File: src/rtl/ddfs_phase_front.sv
// ddfs_phase_front
// Phase-generation front end of the DDFS datapath. It sits upstream of the
// MBRT rotator and does four jobs:
//   - holds the frequency control word (immediate or deferred-to-wrap load)
//   - runs the phase accumulator
//   - addresses the external coarse/fine sin-cos ROM
//   - re-times the ROM word, together with the rotation word and the stage
//     enables, so that all of them arrive at the rotator on the same cycle
//
// Ports
//   clk, rst          : clock (rising edge), synchronous active-high reset
//   run               : accumulator advances while high, holds while low
//   fcw_data/valid    : FCW offer; fcw_ready is high only in IDLE
//   fcw_at_wrap       : 1 = defer the offered FCW to the next carry, 0 = apply now
//   phase_clr         : zero the accumulator; also releases a pending FCW
//   rot_en_mask       : stage enables, delayed to line up with lut_data (en)
//   rom_addr/rom_data : registered ROM address, synchronous ROM word (1-cycle read)
//   lut_data, phi_rot, en, out_valid : rotator-facing outputs, cycle aligned
//   wrap              : one-cycle pulse on accumulator carry-out
//
// Optional feature: define DDFS_PHASE_DITHER_EN to add LFSR dither into the
// truncated LSBs before the address/rotation slice. The accumulator itself
// is left untouched. With the macro undefined, rom_addr and phi_rot are
// exact slices of the accumulator.
module ddfs_phase_front #(
  parameter int ACC_W = 24,
  parameter int AW    = 8,
  parameter int ROT_W = 9
) (
  input  logic             clk,
  input  logic             rst,
  input  logic             run,
  input  logic [ACC_W-1:0] fcw_data,
  input  logic             fcw_valid,
  output logic             fcw_ready,
  input  logic             fcw_at_wrap,
  input  logic             phase_clr,
  input  logic [2:0]       rot_en_mask,
  output logic [AW-1:0]    rom_addr,
  input  logic [63:0]      rom_data,
  output logic [63:0]      lut_data,
  output logic [ROT_W-1:0] phi_rot,
  output logic [2:0]       en,
  output logic             out_valid,
  output logic             wrap
);

  // Path from address register to captured ROM word is 3 edges.
  localparam int STAGES  = 3;
  localparam int TRUNC_W = ACC_W - AW - ROT_W;

  localparam logic [0:0] S_IDLE = 1'b0;
  localparam logic [0:0] S_PEND = 1'b1;

  logic [ACC_W-1:0]             acc_q, acc_d;
  logic [ACC_W-1:0]             fcw_act_q, fcw_act_d;
  logic [ACC_W-1:0]             fcw_pend_q, fcw_pend_d;
  logic [0:0]                   state_q, state_d;
  logic                         wrap_q, wrap_d;
  logic [AW-1:0]                rom_addr_q, rom_addr_d;
  logic [63:0]                  lut_q, lut_d;
  logic [STAGES:1]              vld_pipe_q, vld_pipe_d;
  logic [STAGES:1][ROT_W-1:0]   phi_pipe_q, phi_pipe_d;
  logic [STAGES:1][2:0]         en_pipe_q, en_pipe_d;

  logic [ACC_W:0]   sum;
  logic             carry;
  logic [ACC_W-1:0] ph;
  logic             unused_trunc;

  assign sum   = {1'b0, acc_q} + {1'b0, fcw_act_q};
  assign carry = run & sum[ACC_W];

`ifdef DDFS_PHASE_DITHER_EN
  logic [15:0] lfsr_q, lfsr_d;

  // Fibonacci LFSR, taps 16,15,13,4 (maximal length).
  always_comb begin
    lfsr_d = lfsr_q;
    if (run) lfsr_d = {lfsr_q[14:0], lfsr_q[15] ^ lfsr_q[14] ^ lfsr_q[12] ^ lfsr_q[3]};
  end

  always_ff @(posedge clk) begin
    if (rst) lfsr_q <= 16'hACE1;
    else     lfsr_q <= lfsr_d;
  end

  // Dither only feeds the slice; the carry may ripple into phi_rot and rom_addr.
  assign ph = acc_q + {{(ACC_W-TRUNC_W){1'b0}}, lfsr_q[TRUNC_W-1:0]};
`else
  assign ph = acc_q;
`endif

  assign unused_trunc = ^ph[TRUNC_W-1:0];

  // Accumulator: clear beats the add and suppresses the carry pulse.
  always_comb begin
    acc_d  = acc_q;
    wrap_d = 1'b0;
    if (phase_clr) begin
      acc_d = '0;
    end else if (run) begin
      acc_d  = sum[ACC_W-1:0];
      wrap_d = sum[ACC_W];
    end
  end

  // FCW load FSM. Offers are only looked at in IDLE.
  always_comb begin
    state_d    = state_q;
    fcw_act_d  = fcw_act_q;
    fcw_pend_d = fcw_pend_q;
    case (state_q)
      S_IDLE: begin
        if (fcw_valid) begin
          if (fcw_at_wrap) begin
            fcw_pend_d = fcw_data;
            state_d    = S_PEND;
          end else begin
            fcw_act_d  = fcw_data;
          end
        end
      end
      default: begin
        // A clear releases the pending word too, so FCW=0 cannot lock it up.
        if (phase_clr || carry) begin
          fcw_act_d = fcw_pend_q;
          state_d   = S_IDLE;
        end
      end
    endcase
  end

  // Address / rotation split and alignment pipeline.
  always_comb begin
    rom_addr_d = ph[ACC_W-1 -: AW];
    lut_d      = rom_data;
    phi_pipe_d = {phi_pipe_q[STAGES-1:1], ph[ACC_W-AW-1 -: ROT_W]};
    en_pipe_d  = {en_pipe_q[STAGES-1:1], rot_en_mask};
    vld_pipe_d = {vld_pipe_q[STAGES-1:1], run};
    // Data in flight belongs to the pre-clear phase; mark it all invalid.
    if (phase_clr) vld_pipe_d = '0;
  end

  always_ff @(posedge clk) begin
    if (rst) begin
      acc_q      <= '0;
      fcw_act_q  <= '0;
      fcw_pend_q <= '0;
      state_q    <= S_IDLE;
      wrap_q     <= 1'b0;
      rom_addr_q <= '0;
      lut_q      <= '0;
      vld_pipe_q <= '0;
      phi_pipe_q <= '0;
      en_pipe_q  <= '0;
    end else begin
      acc_q      <= acc_d;
      fcw_act_q  <= fcw_act_d;
      fcw_pend_q <= fcw_pend_d;
      state_q    <= state_d;
      wrap_q     <= wrap_d;
      rom_addr_q <= rom_addr_d;
      lut_q      <= lut_d;
      vld_pipe_q <= vld_pipe_d;
      phi_pipe_q <= phi_pipe_d;
      en_pipe_q  <= en_pipe_d;
    end
  end

  assign fcw_ready = (state_q == S_IDLE);
  assign rom_addr  = rom_addr_q;
  assign lut_data  = lut_q;
  assign phi_rot   = phi_pipe_q[STAGES];
  assign en        = en_pipe_q[STAGES];
  assign out_valid = vld_pipe_q[STAGES];
  assign wrap      = wrap_q;

endmodule

File: config.mk
export PLATFORM = asap7
export DESIGN_NAME = ddfs_phase_front
export DESIGN_NICKNAME = d
export VERILOG_FILES = /design/src/rtl/ddfs_phase_front.sv
export SDC_FILE = /design/constraint.sdc
export NUM_CORES = 1
export LEC_CHECK = 0
export BUFFER_PORTS_ARGS = -buffer_cell BUFx4_ASAP7_75t_R
export CORE_UTILIZATION = 61
export CORNER = TC
export CTS_CLUSTER_SIZE = 30
export DETAILED_ROUTE_END_ITERATION = 10
export PLACE_DENSITY = 0.88
export SYNTH_ARGS = -nofsm -noshare
export SYNTH_HDL_FRONTEND = slang
export SYNTH_SLANG_ARGS = --single-unit
File: constraint.sdc
# times in ps, capacitances in fF
create_clock -name clk -period 808 [get_ports clk]
set_input_delay 161.6 -clock clk [delete_from_list [all_inputs] [get_ports clk]]
set_output_delay 161.6 -clock clk [all_outputs]
set_load 0.5 [all_outputs]
==> summary.md, run 1 <==
| Metric | Value |
|---|---|
| Status | completed |
| Post-cts sizing count | 0 |
| Final Core Density | between 70% and 80% |
| M2 WL | roughly 730 um |
| Post-synth top area cell | DFFHQNx1 |
| Pin count of the biggest net entering global routing | 66 |
| Layout Cells excl Fill | roughly 1200 |
| First-pass GRT wire length | 3449 um |
| R2r startpoint | fcw_act_q[0] |
| Sequence of cells on the critical path | NOR2x1, FAx1, MAJx2, MAJx2, OR3x1, AO21x1, AO21x1, AO21x2, AOI21x1, AND3x1, AO21x2 |
| Final setup vio count | 0 |
| TritonCTS clock tree | built |
| Syn nets | approximately 1000 |
| Pleak | 139.6 nW |
| Critical Path Fanout Max | 24 |
| Die W | around 16 um |
| Crit path buf inv count | 0 |
| R2R setup slack | 339 ps |
| Syn Inst Count | 930 |
| R2R depth | 11 |
| Crit path max-delay family | compound AO/OA/AOI/OAI gates |
| Synthesized area | 122.3 um^2 |
| Crit path required time | between 800 and 900 ps |
| Final worst path period share | 58.05% |
| FF+latch area | 53.96 um^2 |
| Synthesized area per cell | 0.1315 um^2 |
| Synth warnings | 1 |
| WL/cell | 1.759 um |
| Final instance area | 146.5 um^2 |
| Later-pin clock latency in the skew report | a little under 90 ps |
| Hold Crit Depth | 1 |
| Vias in the first global route | 7642 |
| TritonCTS buffer count | 17 |
| Fillers | between 900 and 1000 |
| Hold_buf cts | 0 |
| Startpoint types | flop |
| GP Congestion | 0.5531 |
| Slew HR | 45.27% |
| Area after DPL | ~140 um^2 |
| Peak Freq | 2132 MHz |
| Worst stage delay on the critical path | 72 ps |
| Hold Path End | phi_rot[2] |
| Total gr overflow | 0 |
| Hold Crit Start | phi_pipe_d[20] |
| Post-route ant nets | 0 |
| Io pins | ~180 |
| Worst EP arrival | 540 ps |
| Hold Path Class | flop to flop |
| Via Count | 7830 |
| Bufs on Longest Clock Path | 2 |
| Slew Limit Fails | 0 |
| MaxCap Viol Count | 0 |
| Global Route Usage Sum | 10.09% |
| Ant diodes | 0 |
| Cell Rows | 52 |
| Setup_tns | 0 ps |
| DR WL M3 | around 1000 um |
| # DRC | 0 |
| Routed WL | 2100 um |
| Critical path's slowest cell | AOI21x1 |
| Ratio of cells with drive above 1 in the final layout | 44.50% |
| Clock root cell | BUFx4 |
| Dpl hpwl | about 1600 um |
| Clock Skews | 6.523 ps |
| Vias per cell | ~6.6 |
| Worst-path clk slew | 20 ps |
| DR iter-0 viols | 168 |
| Initial core utilization | about three fifths |
| Die Y | 16.16 um |
| Core area | 197.9 um^2 |
| Distinct cells, synth | 41 |
| Top post-synthesis cells by area | DFFHQNx1 (44%), NOR2x1 (7.4%), AND2x2 (6.7%) |
| Tmin final | 469.1 ps |
| Die area | 261.1 um^2 |
| Crit Path Category | flop to flop |
| Buffers on Ports | between 150 and 200 |
| Area growth syn-to-layout | 19.83% |
| Worst setup EP type | flop |
| R2R Path End | fcw_act_q[10] |
| Multi-input gate area in the final layout | 58.52 um^2 |
| Hold Vio Cnt, Final | 0 |
| Actual slew at the worst max-slew pin | 175.1 ps |
| Placed insts | 1162 |
| Seq/Total Area, Yosys | 44.12% |
| Clk sink count | 185 |
| First-pass detailed-route iteration total | 4 |
| Worst vdd ir | 1.498 mV |
| Synth top area share | 44.12% |
| Power Dens Cells | ~4000 nW/um^2 |
| H-tree levels | 4 |
| Synthesis-stage register bit count | 185 |
| RSZ-0062 raised after global routing | no |
| Post-CTS Repair Setup Buffers | 0 |
| Nets@finish | 1175 |
| M4 wire length | around 190 um |
## cell usage after synthesis
cell type	instances
AND2x2	93
AND2x4	3
AND3x1	44
AND3x2	1
AND4x1	8
AND5x1	2
AO211x2	1
AO21x1	47
AO21x2	23
AO221x1	2
AO22x1	1
AO32x1	2
AOI211x1	5
AOI21x1	10
AOI221x1	1
BUFx2	46
BUFx3	8
BUFx4f	3
BUFx6f	2
BUFx8	1
DFFHQNx1	185
FAx1	1
INVx1	113
MAJx2	28
MAJx3	1
NAND2x1	43
NAND3x1	3
NOR2x1	104
NOR3x1	1
OA211x2	29
OA21x2	18
OA222x2	1
OAI21x1	12
OR2x2	23
OR2x4	1
OR3x1	16
OR4x1	4
XNOR2x1	2
XNOR2x2	13
XOR2x1	1
XOR2x2	28
## state kept, by name (all words and copies together), names as in the netlist, 3 cells and up
signal,flops
acc_q,24
phi_pipe_d,18
vld_pipe_q,3
en_pipe_d,6
lut_data,64
fcw_pend_q,24
en,3
phi_rot,9
fcw_act_q,24
rom_addr,8
## cell usage in the layout, fill, tap and decap left out, types with 8 or more instances in the layout
master,Yosys,final
AO21x1,47,47
NOR2x1,104,104
AOI21x1,10,10
OR3x1,16,16
XNOR2x2,13,13
INVx1,113,112
BUFx10,0,17
OAI21x1,12,12
OA21x2,18,18
AND3x1,44,44
MAJx2,28,28
DFFHQNx1,185,184
NAND2x1,43,43
AO21x2,23,23
OA211x2,29,29
OR2x2,23,23
XOR2x2,28,28
AND4x1,8,8
AND2x2,93,93
BUFx4,0,184
## per-layer routing
metal  part of all wire [%]  GRT usage (%)
M2                       35          20.37
M3                       49          20.35
M4                      9.0          3.929
M5                      6.8          4.794
M6                        0              0
M7                        0              0
## final cells by class
type	instances	area share, %
Sequential cell	185	36.83
Clock buffer	19	2.517
Multi-Input combinational cell	572	39.94
Tap cell	104	2.070
Inverter	113	3.383
Timing Repair Buffer	188	13.04
Clock inverter	13	2.219
## worst reg2reg max path: stages, from the launching register on
cell and delay [ps]:
DFFHQNx1 71, NOR2x1 23, FAx1 29, MAJx2 36, MAJx2 31, OR3x1 35, AO21x1 29, AO21x1 27
AO21x2 30, AOI21x1 73, AND3x1 52, AO21x2 18
## power by group
group	internal [mW]	switching [mW]	total (mW)
clock network	0.108	0.118	0.226
logic	0.0445	0.0300	0.0746
registers	0.283	0.0118	0.295
## cell families after synthesis
group	after synthesis	share of synthesized area (%)
buf+inv	173	8.024
simple gates	346	25.36
xor+xnor	44	5.807
fa+ha+maj	30	3.291
flops	185	44.12
compound gates	152	13.40
## through the flow
step | hold slack, ps | worst slack [ps] | total power, mW
2_1_floorplan | 48.86 | 403.4 | 0.3560
3_3_place_gp | 48.85 | 346.4 | 0.3784
3_5_place_dp | 49.08 | 343.2 | 0.3795
4_1_cts | 43.57 | 345.0 | 0.5979
5_1_grt | 43.71 | 328.2 | 0.6093
6_report | 42.97 | 338.9 | 0.5955
## how the worst max path moves through the flow
| stage | from | endpoint | slack [ps] | cells past startpoint |
|---|---|---|---|---|
| final | fcw_act_q[0] | fcw_act_q[10] | 339 | 11 |
| after global routing | fcw_act_q[0] | fcw_act_q[16] | 328 | 11 |
| after CTS | fcw_act_q[0] | fcw_act_q[10] | 345 | 11 |
| after detailed placement | run | acc_q[23] | 343 | 8 |
| after global placement | rst | lut_data[44] | 346 | 4 |
| after floorplan | fcw_act_q[0] | fcw_act_q[0] | 403 | 12 |
(Power assumes the default switching activity.)
==> run 2: changes to the inputs <==
- CORE_UTILIZATION: 61 -> 51
- PLACE_DENSITY: 0.88 -> 0.78
- clock period: 808 -> 400 ps (I/O delays scaled with it)
==> run 2 against run 1 <==
The flow now finishes with violations (negative setup slack). Via count down 0.50%. Fmax up 16%. Core utilization down 10 points. First-iteration DRC count down 30%. Non-clock buffer count up 30. Worst hold slack worse by 28 ps. Worst setup slack worse by 340 ps. Routed wire length up 3.7%. Final cell count up 3.4%. Clock power up 120%. Sequential cell count unchanged.
==> summary.md, run 2 (synthesis results as in run 1) <==
| Metric | Value |
|---|---|
| Status | finished, violations left (was completed) |
| Failing checks | negative setup slack |
| Crit path buf inv count | 2 (was 0) |
| Startpoint types | flop (unchanged) |
| Cell Rows | 57 (was 52) |
| WL/cell | 1.764 um (was 1.759 um) |
| Sequence of cells on the critical path | INVx2, FAx1, MAJx2, MAJx2, OR3x1, AO21x1, AO21x1, AO21x2, AOI21x1, BUFx6f, AND3x1, AO21x2 (was NOR2x1, FAx1, MAJx2, MAJx2, OR3x1, AO21x1, AO21x1, AO21x2, AOI21x1, AND3x1, AO21x2) |
| Die area | 305.7 um^2 (was 261.1 um^2) |
| Fillers | 1162 (was 951) |
| Clk sink count | 185 (unchanged) |
| Io pins | 184 (unchanged) |
| Post-route ant nets | 0 (unchanged) |
| GP Congestion | 0.5876 (was 0.5531) |
| Later-pin clock latency in the skew report | 90 ps (was 86 ps) |
| Clock Skews | 9.530 ps (was 6.523 ps) |
| Pleak | 146.4 nW (was 139.6 nW) |
| Max reg flops | 64 (unchanged) |
| Crit Path Category | flop to flop (unchanged) |
| Buffers on Ports | 183 (unchanged) |
| Worst setup EP type | flop (unchanged) |
| Multi-input gate area in the final layout | 58.52 um^2 (unchanged) |
| Worst-path clk slew | 28 ps (was 20 ps) |
| Slew Limit Fails | 0 (unchanged) |
| Final setup vio count | 20 (was 0) |
| Worst stage delay on the critical path | 64 ps (was 72 ps) |
| FF+latch area | 53.96 um^2 (unchanged) |
| First-pass detailed-route iteration total | 4 (unchanged) |
| Pre-CTS setup slack | 1.600 ps (was 343.2 ps) |
| Global Route Usage Sum | 8.848% (was 10.09%) |
| Core area | 237.7 um^2 (was 197.9 um^2) |
| Crit path max-delay family | compound AO/OA/AOI/OAI gates (unchanged) |
| H-tree levels | 4 (unchanged) |
| Final WS setup | -5.248 ps (was 338.9 ps) |
| Actual slew at the worst max-slew pin | 165.7 ps (was 175.1 ps) |
| Setup_tns | -59.69 ps (was 0 ps) |
| Vias per cell | 6.314 (was 6.558) |
| Peak Freq | 2468 MHz (was 2132 MHz) |
| Die Y | 17.48 um (was 16.16 um) |
| Ant diodes | 0 (unchanged) |
| Tmin final | 405.2 ps (was 469.1 ps) |
| Ratio of cells with drive above 1 in the final layout | 46.16% (was 44.50%) |
| Routed WL | 2177 um (was 2100 um) |
| DR iter-0 viols | 117 (was 168) |
| Worst EP arrival | 477 ps (was 540 ps) |
| Hold Path Class | primary input to flop (was flop to flop) |
| Total gr overflow | 0 (unchanged) |
| Vias in the first global route | 7340 (was 7642) |
| Hold_buf cts | 0 (unchanged) |
| Dpl hpwl | 1674 um (was 1574 um) |
| Initial core utilization | 51.45% (was 61.80%) |
| Via Count | 7791 (was 7830) |
| TritonCTS clock tree | built (unchanged) |
| Final worst path period share | 101.3% (was 58.05%) |
| RSZ-0062 raised after global routing | yes (was no) |
| Die W | 17.48 um (was 16.16 um) |
| Crit path required time | 472 ps (was 879 ps) |
| Critical Path Fanout Max | 17 (was 24) |
| TritonCTS buffer count | 17 (unchanged) |
| First-pass GRT wire length | 3490 um (was 3449 um) |
| MaxCap Viol Count | 0 (unchanged) |
| Power Dens Cells | 8335 nW/um^2 (was 4064 nW/um^2) |
| Bufs on Longest Clock Path | 2 (unchanged) |
| Most frequent cells in the layout | DFFHQNx1 (184), BUFx4 (184), INVx1 (110) (was DFFHQNx1 (184), BUFx4 (184), INVx1 (112)) |
| Area growth syn-to-layout | 23.70% (was 19.83%) |
| Nets@finish | 1205 (was 1175) |
| # DRC | 0 (unchanged) |
| Hold Vio Cnt, Final | 0 (unchanged) |
| Clock root cell | BUFx4 (unchanged) |
| Pin count of the biggest net entering global routing | 50 (was 66) |
| Slew HR | 48.21% (was 45.27%) |
| Worst vdd ir | 3.286 mV (was 1.498 mV) |
| Critical path's slowest cell | DFFHQNx1 (was AOI21x1) |
run 2: changes by cell type in the layout (fill, tap and decap cells not counted), moves of 2 or more:
cell          change
BUFx6f            +4
INVx1             -2
INVx5             -3
CKINVDCx9p33      +4
BUFx3            +26
CKINVDCx10        +2
INVx2             +2
run 2: final cells by class:
class,instances,share of cell area (%)
Clock buffer,18,2.516
Clock inverter,14,3.104
Inverter,113,3.296
Multi-Input combinational cell,572,38.69
Sequential cell,185,35.67
Tap cell,114,2.198
Timing Repair Buffer,218,14.53
run 2: routing by layer:
metal / routed length (um) / GRT usage (%) / vias to the layer above
M7: 0 / 0 / -
M6: 0 / 0 / 0
M5: 159 / 4.412 / 0
M4: 177 / 3.323 / 139
M3: 1048 / 17.43 / 419
M2: 792 / 18.32 / 3932
M1: - / - / 3301
run 2: metrics by stage:
step	utilization, %	std cells	area (um^2)	hold slack (ps)	power, mW
finish	63.64	1234	151.3	15.20	1.261
global route	63.64	1234	151.3	9.872	1.289
CTS	63.53	1231	151.0	14.94	1.267
detailed placement	59.91	1198	142.4	49.11	0.7743
global placement	59.91	1198	142.4	48.77	0.7730
floorplan	-	930	122.3	48.86	0.7191
run 2: path summary, 6_finish.rpt:
kind / cells after the start / start / to / slack [ps]
worst max register to register: 12 / acc_q[1] / fcw_act_q[8] / -5
worst max-delay path: 12 / acc_q[1] / fcw_act_q[8] / -5
worst min register to register: 1 / phi_pipe_d[10] / phi_pipe_d[19] / 44
worst min-delay path: 2 / rom_data[4] / lut_data[4] / 15
run 2: timing repair:
action,CTS,global route
pin swaps,0,6
gates resized for setup,1,1
endpoints found under the setup margin,13,31
setup buffers,1,3
run 2: worst reg2reg max path, delay by kind of cell (launching register included):
kind	cells	stage delay [ps]
flip-flops	1	64
AO/OA/AOI/OAI	5	119
adder cells (fa/ha/maj)	3	96
AND/OR/NAND/NOR	2	67
buffers and inverters	2	43
run 2: report_power, final:
part | internal (mW) | switching [mW]
combinational | 0.0956 | 0.0671
sequential | 0.571 | 0.0192
clock | 0.239 | 0.268
